### src/rtl/fifo_pkg.sv
// Shared definitions for the FIFO word packer/unpacker pair: tag placement and
// the unpacker state encoding.
package fifo_pkg;

    typedef enum logic {
        ST_IDLE   = 1'b0,
        ST_ACTIVE = 1'b1
    } state_t;

    // EOF tag sits directly above the payload in every FIFO word.
    function automatic int tag_pos(input int nslice, input int slicewidth);
        return nslice * slicewidth;
    endfunction

endpackage

### src/rtl/fifo_unpack_mux.sv
// Combinational slice selector: picks slice i_idx of a wide payload, with the
// slice ordering chosen by MSB_FIRST.
module fifo_unpack_mux #(
    parameter int SLICEWIDTH = 8,
    parameter int NSLICE     = 2,
    parameter int MSB_FIRST  = 1,
    parameter int IW         = (NSLICE > 1) ? $clog2(NSLICE) : 1
) (
    input  logic [NSLICE*SLICEWIDTH-1:0] i_payload,
    input  logic [IW-1:0]                i_idx,
    output logic [SLICEWIDTH-1:0]        o_slice
);

    // Out-of-range indices yield zero.
    always_comb begin
        o_slice = '0;
        for (int k = 0; k < NSLICE; k++) begin
            if (i_idx == IW'(k)) begin
                o_slice = i_payload[((MSB_FIRST != 0) ? (NSLICE - 1 - k) : k) * SLICEWIDTH +: SLICEWIDTH];
            end
        end
    end

endmodule

### src/rtl/fifo_unpack.sv
// Pops tagged wide words from the FIFO's registered read port and streams them
// out as narrow slices, flagging the last slice of EOF-tagged words.
module fifo_unpack
    import fifo_pkg::*;
#(
    parameter int SLICEWIDTH = 8,
    parameter int NSLICE     = 2,
    parameter int MSB_FIRST  = 1,
    parameter int CNTWIDTH   = 16
) (
    input  logic                           clk,
    input  logic                           reset,
    input  logic [NSLICE*SLICEWIDTH:0]     fifo_rd_data,
    input  logic                           fifo_ne,
    output logic                           fifo_re,
    output logic [SLICEWIDTH-1:0]          out_data,
    output logic                           out_valid,
    output logic                           out_last,
    input  logic                           out_ready,
    output logic                           busy,
    output logic [CNTWIDTH-1:0]            frame_cnt
);

    localparam int PW   = NSLICE * SLICEWIDTH;
    localparam int TAGB = tag_pos(NSLICE, SLICEWIDTH);
    localparam int IW   = (NSLICE > 1) ? $clog2(NSLICE) : 1;
    localparam logic [IW-1:0] LAST_IDX = IW'(NSLICE - 1);

    if (NSLICE < 2) begin : g_nslice_chk
        $error("fifo_unpack: NSLICE must be >= 2");
    end

    state_t              r_state;
    logic [PW-1:0]       r_pay;
    logic                r_tag;
    logic [IW-1:0]       r_idx;
    logic [SLICEWIDTH-1:0] r_data;
    logic                r_valid;
    logic                r_last;
    logic [CNTWIDTH-1:0] r_cnt;

    logic                w_acc;
    logic                w_at_last;
    logic [IW-1:0]       w_idx_nxt;
    logic [SLICEWIDTH-1:0] w_slice_nxt;
    logic [SLICEWIDTH-1:0] w_slice_new;
    logic                w_re;

    assign w_acc     = r_valid & out_ready;
    assign w_at_last = (r_idx == LAST_IDX);
    assign w_idx_nxt = r_idx + IW'(1);

    // Output data is registered, so look one slice ahead of the held word and
    // at slice 0 of the FIFO head for the reload path.
    fifo_unpack_mux #(
        .SLICEWIDTH(SLICEWIDTH), .NSLICE(NSLICE), .MSB_FIRST(MSB_FIRST), .IW(IW)
    ) u_mux_nxt (
        .i_payload(r_pay), .i_idx(w_idx_nxt), .o_slice(w_slice_nxt)
    );

    fifo_unpack_mux #(
        .SLICEWIDTH(SLICEWIDTH), .NSLICE(NSLICE), .MSB_FIRST(MSB_FIRST), .IW(IW)
    ) u_mux_new (
        .i_payload(fifo_rd_data[PW-1:0]), .i_idx('0), .o_slice(w_slice_new)
    );

    // Pop uses only the FIFO's registered not-empty, so no loop through re.
    always_comb begin
        w_re = 1'b0;
        if (!reset) begin
            case (r_state)
                ST_IDLE:   w_re = fifo_ne;
                ST_ACTIVE: w_re = w_acc & w_at_last & fifo_ne;
                default:   w_re = 1'b0;
            endcase
        end
    end

    always_ff @(posedge clk or posedge reset) begin
        if (reset) begin
            r_state <= ST_IDLE;
            r_pay   <= '0;
            r_tag   <= 1'b0;
            r_idx   <= '0;
            r_data  <= '0;
            r_valid <= 1'b0;
            r_last  <= 1'b0;
            r_cnt   <= '0;
        end else begin
            if (w_acc && r_last) begin
                r_cnt <= r_cnt + CNTWIDTH'(1);
            end
            case (r_state)
                ST_IDLE: begin
                    if (w_re) begin
                        r_pay   <= fifo_rd_data[PW-1:0];
                        r_tag   <= fifo_rd_data[TAGB];
                        r_idx   <= '0;
                        r_data  <= w_slice_new;
                        r_valid <= 1'b1;
                        r_last  <= 1'b0;
                        r_state <= ST_ACTIVE;
                    end
                end
                ST_ACTIVE: begin
                    if (w_acc) begin
                        if (!w_at_last) begin
                            r_idx  <= w_idx_nxt;
                            r_data <= w_slice_nxt;
                            r_last <= r_tag & (w_idx_nxt == LAST_IDX);
                        end else if (w_re) begin
                            r_pay  <= fifo_rd_data[PW-1:0];
                            r_tag  <= fifo_rd_data[TAGB];
                            r_idx  <= '0;
                            r_data <= w_slice_new;
                            r_last <= 1'b0;
                        end else begin
                            r_valid <= 1'b0;
                            r_last  <= 1'b0;
                            r_state <= ST_IDLE;
                        end
                    end
                end
                default: r_state <= ST_IDLE;
            endcase
        end
    end

    assign fifo_re   = w_re;
    assign out_data  = r_data;
    assign out_valid = r_valid;
    assign out_last  = r_last;
    assign busy      = (r_state == ST_ACTIVE);
    assign frame_cnt = r_cnt;

endmodule

### config.mk
export PLATFORM = asap7
export DESIGN_NAME = fifo_unpack
export DESIGN_NICKNAME = d
export VERILOG_FILES = /design/src/rtl/fifo_pkg.sv /design/src/rtl/fifo_unpack_mux.sv /design/src/rtl/fifo_unpack.sv
export SDC_FILE = /design/constraint.sdc
export NUM_CORES = 1
export LEC_CHECK = 0
export ABC_AREA = 1
export BUFFER_PORTS_ARGS = -buffer_cell BUFx2_ASAP7_75t_R
export CORE_MARGIN = 1
export CORE_UTILIZATION = 45
export CORNER = TC
export CTS_BUF_LIST = BUFx2_ASAP7_75t_R BUFx4_ASAP7_75t_R BUFx8_ASAP7_75t_R
export DETAILED_ROUTE_END_ITERATION = 8
export GPL_TIMING_DRIVEN = 0
export PLACE_DENSITY = 0.74
export SYNTH_ARGS = -nofsm -noshare
export SYNTH_HDL_FRONTEND = slang
export SYNTH_SLANG_ARGS = --single-unit
### constraint.sdc
# times in ps, capacitances in fF
create_clock -name clk -period 784 [get_ports clk]
set_input_delay 196 -clock clk [delete_from_list [all_inputs] [get_ports clk]]
set_output_delay 196 -clock clk [all_outputs]
set_load 5 [all_outputs]
==> flow_summary.ini, run 1 <==
[setup_path]
critPathLaunchType = input port
cp_max_fo = 38
path_class = input port to output port
rr_startpoint = busy
worstSetupEndpointType = output port
ff2ff_setup_slack_ps = 536
worstReg2RegEnd = out_data[3]
critical_path_arrival_ps = 428
ff2ff_path_depth = 6
critical_path_required_ps = 588

[clock_network]
clkTransAtPathRegs_ps = 34
cts_sinks = 37
cts_tree = done
cts_root_buffer = BUFx2
ctsHtreeMaxLevel = 2
ctsHoldBuffers = 0
clk_latency_ps = 51
postCtsResizedCells = 0
cts_buffers = 5
cts_setup_buffers = 0
clockBufferDepth = 2

[yosys]
syn_area_um2 = 29.8
synth_sequential_area_ratio_pct = 47.0
ys_async_sr_fraction_pct = 100
ys.flop_type = DFFASRHQNx1
synth-seq-cells = 37
synth_top_area_cell = DFFASRHQNx1
synthTopCellsByArea = DFFASRHQNx1, NOR2x1, AOI21x1
syn_inst = 199
postSynthAreaPerCell_um2 = 0.150
synth_common_cells = DFFASRHQNx1, INVx1, NOR2x1, AOI21x1, OAI21x1
yosysMostFrequentCell = DFFASRHQNx1
ys_warn_count = 1
synth.distinct_cells = 32
synth_top_area_share_pct = 47.0

[placement]
placed_area_um2 = 36.6
hpwlAfterDp_um = 395
portBuffers = 48
place.gp.congestion = 0.525

[timing]
worst_pin_slew_ps = 162
period_share_pct = 79.6
fin_skew_ps = 5.11
max_slew_margin_pct = 49.4
rsz0062_at_grt = no
hold_viol = 0
max_freq_mhz = 1600
drv_slew = 0
fin_crit_ps = 624
setup_viol_count_final = 0
fin_setup_tns_ps = 0

[final_layout]
final_area_um2 = 37.3
diodes = 0
area_growth_pct = 25.0
drive_gt1_share_pct = 35.1
layout.nets = 311

[route]
wl_m3_um = 232
wl_m4_um = 44
wl_m2_um = 187
postRouteAntennaNets = 0
viasPerCell = 5.50
wirelength_um = 495
drt_iter0_drc = 15
vias = 1918
wl_per_cell_um = 1.42
drc = 0
first_pass_iters = 3

[floorplanning]
ioPinCount = 49
start_util_pct = 47.0
chipHeight_um = 10.1
die_area_um2 = 103
core-area_um2 = 63.4
num_rows = 29
die_w_um = 10.1

[global_routing]
grt_pass1_wl_um = 839
grt_max_degree = 39
gr-total-overflow = 0
grt_pass1_vias = 1918
gr-usage-all-layers_pct = 6.47

[worst_hold_path]
hp-class = register to register
min_from = frame_cnt[8]
worstHoldPathCells = 1
min_to = frame_cnt[8]

[pwr]
p_per_area_mw_per_mm2 = 7290
leakage_nw = 25.1
vdd_drop_max_v = 0.00175

[outcome]
status = finished, final reports clean

[flow_run]
maxCapViolCount = 0
## worst max-delay path by stage
stage / start / end / slack [ps] / cells after the start
floorplan: reset / fifo_re / 225 / 4
global placement: reset / fifo_re / 156 / 6
detailed placement: reset / fifo_re / 156 / 6
CTS: reset / fifo_re / 155 / 6
global route: reset / fifo_re / 149 / 6
finish: reset / fifo_re / 160 / 6
## layout by cell type, fill, tap and decap left out, types with 3 or more instances in the layout
master	count
OA211x2	4
OAI21x1	13
OR3x1	3
AO21x2	10
NOR2x1	26
BUFx2	54
NOR2x2	3
AO21x1	4
XOR2x2	8
TIEHIx1	37
NAND3x1	3
INVx1	31
DFFASRHQNx1	37
INVx2	3
NAND2x1	12
AND3x1	5
AND2x2	3
OA21x2	3
AOI21x1	15
## registers in the layout (all words and copies together), names as in the netlist
signal	cells
busy	1
frame_cnt	16
out_data	8
out_last	1
out_valid	1
r_idx	1
r_pay	8
r_tag	1
## through the flow
stage | instances | util (%) | worst slack (ps) | hold slack [ps] | power [mW]
after floorplan | 235 | - | 225 | 59.8 | 0.218
after global placement | 341 | 57.7 | 156 | 61.8 | 0.243
after detailed placement | 341 | 57.7 | 156 | 62.2 | 0.244
after CTS | 349 | 58.8 | 155 | 60.8 | 0.274
after global routing | 349 | 58.8 | 149 | 62.8 | 0.283
final | 349 | 58.8 | 160 | 60.5 | 0.272
## layout make-up
| cell class | instances | area (um2) |
|---|---|---|
| Tie cell | 37 | 1.62 |
| Sequential cell | 37 | 14.0 |
| Inverter | 36 | 1.72 |
| Fill cell | 387 | 26.2 |
| Clock inverter | 1 | 0.0729 |
| Multi-Input combinational cell | 121 | 13.4 |
| Buffer | 4 | 0.583 |
| Clock buffer | 7 | 0.612 |
| Tap cell | 58 | 1.69 |
| Timing Repair Buffer | 48 | 3.50 |
## layer usage
metal	up-vias	part of all wire (%)	global-route usage (%)
M2	1021	38	13.8
M4	37	8.9	3.04
M6	0	0	0
M3	91	47	12.4
M1	769	-	-
M5	0	6.1	2.62
M7	-	0	0
## report_power, final
group | leakage [nW] | total, mW | internal [mW] | switching [mW]
clock | 0.725 | 0.0307 | 0.0125 | 0.0181
combinational | 17.9 | 0.142 | 0.0575 | 0.0841
sequential | 6.50 | 0.0993 | 0.0816 | 0.0177
total | 25.1 | 0.272 | 0.152 | 0.120
## kinds of logic (layout without fill, tap and decap cells)
| family | count (synthesis) | in the layout | share of synthesized area, % |
|---|---|---|---|
| xor gates and xnor gates | 9 | 9 | 4.89 |
| and+or+nand+nor | 62 | 62 | 21.6 |
| other | 1 | 37 | 0.147 |
| buffers and inverters | 40 | 96 | 7.73 |
| AOI/OAI and AO/OA | 50 | 50 | 18.6 |
| DFF | 37 | 37 | 47.0 |
## worst max-delay path: stages
cell	delay, ps
BUFx2	16
INVx2	67
AND2x2	54
AND3x4	34
BUFx4f	25
BUFx2	30
Note: power is estimated with default switching activity, not from simulation.
==> inputs of run 2 (changes only) <==
--- a/config.mk
+++ b/config.mk
@@ -5,7 +5,7 @@
 export SDC_FILE = /design/constraint.sdc
 export NUM_CORES = 1
 export LEC_CHECK = 0
-export ABC_AREA = 1
+export ABC_AREA = 0
 export BUFFER_PORTS_ARGS = -buffer_cell BUFx2_ASAP7_75t_R
 export CORE_MARGIN = 1
 export CORE_UTILIZATION = 45
@@ -13,7 +13,7 @@
 export CTS_BUF_LIST = BUFx2_ASAP7_75t_R BUFx4_ASAP7_75t_R BUFx8_ASAP7_75t_R
 export DETAILED_ROUTE_END_ITERATION = 8
 export GPL_TIMING_DRIVEN = 0
-export PLACE_DENSITY = 0.74
+export PLACE_DENSITY = 0.75
 export SYNTH_ARGS = -nofsm -noshare
 export SYNTH_HDL_FRONTEND = slang
 export SYNTH_SLANG_ARGS = --single-unit
==> constraint.sdc (replaced) <==
# times in ps, capacitances in fF
create_clock -name clk -period 613 [get_ports clk]
set_input_delay 153.25 -clock clk [delete_from_list [all_inputs] [get_ports clk]]
set_output_delay 153.25 -clock clk [all_outputs]
set_load 5 [all_outputs]
==> flow_summary.ini, run 2 <==
[pwr]
vdd_drop_max_v = 0.00184
switching_power_mw = 0.120
intPower_mw = 0.183
finalPower_mw = 0.302
leakage_nw = 20.4
clkPwrFrac_pct = 12.3
p_comb_share_pct = 48.5
swShare_pct = 39.6
p_per_area_mw_per_mm2 = 8950
seqPwrFrac_pct = 39.2

[clock_network]
ctsHtreeMaxLevel = 2
cts_buffers = 5
postCtsResizedCells = 0
clkTransAtPathRegs_ps = 32
clockBufferDepth = 2
cts_root_buffer = BUFx2
cts_setup_buffers = 0
cts_tree = done
ctsHoldBuffers = 0
clk_latency_ps = 52
cts_sinks = 37

[route]
viasPerCell = 5.92
wirelength_um = 483
postRouteAntennaNets = 0
wl_per_cell_um = 1.51
wl_m2_um = 176
first_pass_iters = 3
top_layer_used = M5
wl_m4_um = 48
wl_m3_um = 228
vias = 1895
drc = 0
drt_iter0_drc = 31

[setup_path]
critPathLaunchType = input port
worstSetupEndpointType = output port
ff2ff_setup_slack_ps = 353
startpoint = reset
path_class = input port to output port
cp_max_fo = 40
rr_startpoint = out_valid
critical_path_arrival_ps = 420
ff2ff_path_depth = 5
worstReg2RegEnd = r_pay[2]
critical_path_required_ps = 460

[final_layout]
layout_commonest_cell = BUFx2
drive_gt1_share_pct = 36.0
largest_reg_flops = 16
area_growth_pct = 27.7
layout.nets = 285
diodes = 0
n_fill_cell = 346
layout_common_cells = BUFx2, INVx1, DFFASRHQNx1, TIEHIx1, AO21x1
fin_cells = 320

[yosys]
synth_sequential_area_ratio_pct = 53.1
ys_warn_count = 1
synth_common_cells = DFFASRHQNx1, INVx1, AO21x1, OA21x2, AO32x1
synth-seq-cells = 37
synth_top_area_cell = DFFASRHQNx1
synth.distinct_cells = 25
ys.flop_type = DFFASRHQNx1
syn_inst = 173
synth_top_area_share_pct = 53.1
postSynthAreaPerCell_um2 = 0.153
syn_area_um2 = 26.4
ys_async_sr_fraction_pct = 100
synthTopCellsByArea = DFFASRHQNx1, INVx1, XNOR2x2

[floorplanning]
num_rows = 28
die_w_um = 9.66
chipHeight_um = 9.66
start_util_pct = 45.9
core-area_um2 = 57.6
die_area_um2 = 93.4
ioPinCount = 49

[timing]
rsz0062_at_grt = no
fin_skew_ps = 5.04
max_slew_margin_pct = 47.6
fin_crit_ps = 574
worst_pin_slew_ps = 168
drv_slew = 0
max_freq_mhz = 1740
hold_viol = 0
period_share_pct = 93.6
fin_setup_tns_ps = 0
setup_viol_count_final = 0

[global_routing]
gr-total-overflow = 0
grt_max_degree = 41
grt_pass1_vias = 1797
gr-usage-all-layers_pct = 6.65
grt_pass1_wl_um = 772

[placement]
place.gp.congestion = 0.518
hpwlAfterDp_um = 367
portBuffers = 48
dp.cells = 313

[worst_hold_path]
min_to = frame_cnt[15]
worstHoldPathCells = 2
min_from = frame_cnt[15]
hp-class = register to register

[flow_run]
maxCapViolCount = 0

[outcome]
status = finished, final reports clean
[run 2: cell types whose count changed after synthesis, moves of 9 or more]
cell	delta
NOR2x1	-25
NAND2x1	-10
AOI21x1	-15
AO32x1	+10
OAI21x1	-10
AO21x1	+9
AO21x2	-10
[run 2: area by class of cell]
type	count	area (um2)	area share (%)
Buffer	7	0.612	1.81
Tie cell	37	1.62	4.79
Sequential cell	37	14.0	41.6
Multi-Input combinational cell	88	9.96	29.5
Timing Repair Buffer	48	3.50	10.4
Clock buffer	7	0.612	1.81
Inverter	40	1.79	5.31
Tap cell	56	1.63	4.84
[run 2: kinds of logic after synthesis]
group	after synthesis	share of synthesized area (%)
xor gates and xnor gates	14	8.83
and+or+nand+nor	28	10.1
DFF	37	53.1
other	1	0.165
AOI/OAI and AO/OA	46	18.8
buffers and inverters	47	9.10
[run 2: how the worst max path moves through the flow]
stage | to | slack, ps | cells after the start
final | fifo_re | 39 | 7
after global routing | fifo_re | 22 | 7
after detailed placement | fifo_re | 38 | 7
after global placement | fifo_re | 40 | 7
after floorplan | fifo_re | 95 | 5
after CTS | fifo_re | 36 | 7
[run 2: per-layer routing]
layer | vias to the layer above | global-route usage, %
M7 | - | 0
M5 | 0 | 3.22
M4 | 37 | 2.49
M2 | 1031 | 15.1
M3 | 115 | 12.1
M6 | 0 | 0
M1 | 712 | -
[run 2: power groups by stage]
stage	clock, mW	combinational (mW)	sequential (mW)
after global placement	0	0.145	0.120
final	0.0373	0.146	0.118
after global routing	0.0395	0.153	0.120
after floorplan	0	0.117	0.119
after CTS	0.0379	0.147	0.119
after detailed placement	0	0.147	0.121
[run 2: through the flow]
stage               util (%)  setup slack (ps)  hold slack (ps)  cell area [um2]
finish                  58.6              39.5             64.0             33.8
CTS                     58.6              36.3             65.1             33.8
global route            58.6              21.5             66.4             33.8
floorplan                  -              95.4             70.3             28.0
detailed placement      57.6              37.6             66.4             33.1
global placement        57.6              40.3             65.5             33.1
[run 2: critical path: stages]
cell and delay, ps:
BUFx2 15, INVx2 59, OA211x2 76, BUFx3 26
NAND2x1 38, INVx1 16, BUFx2 30
==> inputs of run 3 (changes only) <==
--- a/config.mk
+++ b/config.mk
@@ -6,11 +6,12 @@
 export NUM_CORES = 1
 export LEC_CHECK = 0
 export ABC_AREA = 0
-export BUFFER_PORTS_ARGS = -buffer_cell BUFx2_ASAP7_75t_R
+export BUFFER_PORTS_ARGS = -buffer_cell BUFx4_ASAP7_75t_R
 export CORE_MARGIN = 1
 export CORE_UTILIZATION = 45
 export CORNER = TC
 export CTS_BUF_LIST = BUFx2_ASAP7_75t_R BUFx4_ASAP7_75t_R BUFx8_ASAP7_75t_R
+export CTS_CLUSTER_DIAMETER = 5
 export DETAILED_ROUTE_END_ITERATION = 8
 export GPL_TIMING_DRIVEN = 0
 export PLACE_DENSITY = 0.75
==> flow_summary.ini, run 3 (synthesis results as in run 2) <==
[flow_run]
maxCapViolCount = 0

[route]
drc = 0
postRouteAntennaNets = 0
viasPerCell = 5.82
drt_iter0_drc = 32
wl_per_cell_um = 1.44
wirelength_um = 463
vias = 1867
first_pass_iters = 2

[final_layout]
largest_reg_flops = 16
diodes = 0
layout_commonest_cell = BUFx4
area_growth_pct = 33.6
multiInputGateArea_um2 = 9.96
layout.nets = 285
regArea_um2 = 14.0
layout_common_cells = BUFx4, INVx1, DFFASRHQNx1, TIEHIx1, AO21x1
drive_gt1_share_pct = 36.2
n_fill_cell = 308

[floorplanning]
core-area_um2 = 57.6
start_util_pct = 45.9
num_rows = 28
ioPinCount = 49
die_w_um = 9.66
die_area_um2 = 93.4
chipHeight_um = 9.66

[pwr]
finalPower_mw = 0.318
p_per_area_mw_per_mm2 = 8990
intPower_mw = 0.198
p_comb_share_pct = 49.5
vdd_drop_max_v = 0.00191
swShare_pct = 37.6
seqPwrFrac_pct = 37.2
leakage_nw = 23.2
switching_power_mw = 0.120
clkPwrFrac_pct = 13.3

[clock_network]
ctsHtreeMaxLevel = 2
clockBufferDepth = 2
cts_root_buffer = BUFx2
clkTransAtPathRegs_ps = 34
ctsHoldBuffers = 0
cts_tree = done
cts_setup_buffers = 0
clk_latency_ps = 52
cts_sinks = 37
cts_buffers = 5
postCtsResizedCells = 0

[global_routing]
grt_max_degree = 41
gr-usage-all-layers_pct = 6.60
gr-total-overflow = 0
grt_pass1_vias = 1762
grt-busiest-layer = M2
grt_pass1_wl_um = 767
grtUsagem4_pct = 3.22
grtUsagem2_pct = 14.4
grt_use_m3_pct = 12.0

[outcome]
status = finished, final reports clean

[setup_path]
critical_path_arrival_ps = 439
startpoint = reset
crit_top_cell = BUFx4
rr_startpoint = out_valid
critPathLaunchType = input port
critical_path_required_ps = 460
slowest_delay_ps = 80
worstSetupEndpointType = output port
slowest_stage = OA211x2
cp.buffers_inverters = 5
crit_chain = BUFx4 -> INVx2 -> OA211x2 -> BUFx3 -> NAND2x1 -> INVx1 -> BUFx4
cp_top_family = buffers and inverters
path_class = input port to output port
cp_max_fo = 40

[placement]
place.gp.congestion = 0.526
hpwlAfterDp_um = 359
portBuffers = 48

[timing]
max_slew_margin_pct = 44.1
setup_viol_count_final = 0
drv_slew = 0
period_share_pct = 96.7
fin_setup_tns_ps = 0
fin_skew_ps = 4.88
rsz0062_at_grt = no
fin_crit_ps = 593
worst_pin_slew_ps = 179
max_freq_mhz = 1690
hold_viol = 0

[worst_hold_path]
min_from = frame_cnt[15]
hp-class = register to register
-- run 3: cell count changes in the layout (fill, tap and decap cells not counted) --
cell   previous run  this run
BUFx2            58         9
BUFx4             0        48
BUFx8             1         2
INVx2             3         4
-- run 3: worst paths after layout --
path / cells after the start / to / slack [ps]
setup / recovery: 7 / fifo_re / 20
hold reg to reg: 2 / frame_cnt[15] / 64
hold / removal: 2 / frame_cnt[15] / 64
min in group asynchronous: 2 / out_data[2] / 138
setup reg to reg: 5 / r_pay[4] / 353
max in group asynchronous: 2 / r_pay[0] / 429
-- run 3: metal layers --
| metal | wire, um | up-vias |
|---|---|---|
| M5 | 31 | 0 |
| M6 | 0 | 0 |
| M3 | 211 | 119 |
| M1 | - | 714 |
| M7 | 0 | - |
| M4 | 52 | 36 |
| M2 | 168 | 998 |
-- run 3: power groups by stage --
stage               logic (mW)  registers [mW]  clock network (mW)
floorplan                0.117           0.119                   0
global placement         0.157           0.120                   0
detailed placement       0.158           0.121                   0
CTS                      0.158           0.118              0.0431
global route             0.165           0.120              0.0450
finish                   0.157           0.118              0.0423
-- run 3: worst register-to-register path, stage delays in order (launching register included) --
cell	delay (ps)
DFFASRHQNx1	80
INVx2	20
AO21x1	28
BUFx2	33
NAND2x1	46
OA21x2	36
-- run 3: cell type report --
class / count / share of cell area (%)
sequential: 37 / 39.7
multi-input combinational: 88 / 28.2
timing repair buffer: 48 / 13.9
inverter: 40 / 5.08
tap: 56 / 4.62
tie: 37 / 4.58
clock buffer: 7 / 2.02
buffer: 7 / 1.73
clock inverter: 1 / 0.165
-- run 3: stage by stage --
stage                     worst slack [ps]  instances  hold WS, ps  utilization (%)  area [um2]
after global routing                  11.0        321         65.6             61.3        35.3
after CTS                             30.1        321         64.4             61.3        35.3
after detailed placement              30.9        313         66.1             60.0        34.5
final                                 20.3        321         63.9             61.3        35.3
after global placement                31.6        313         65.6             60.0        34.5
after floorplan                       95.4        209         70.3                -        28.0
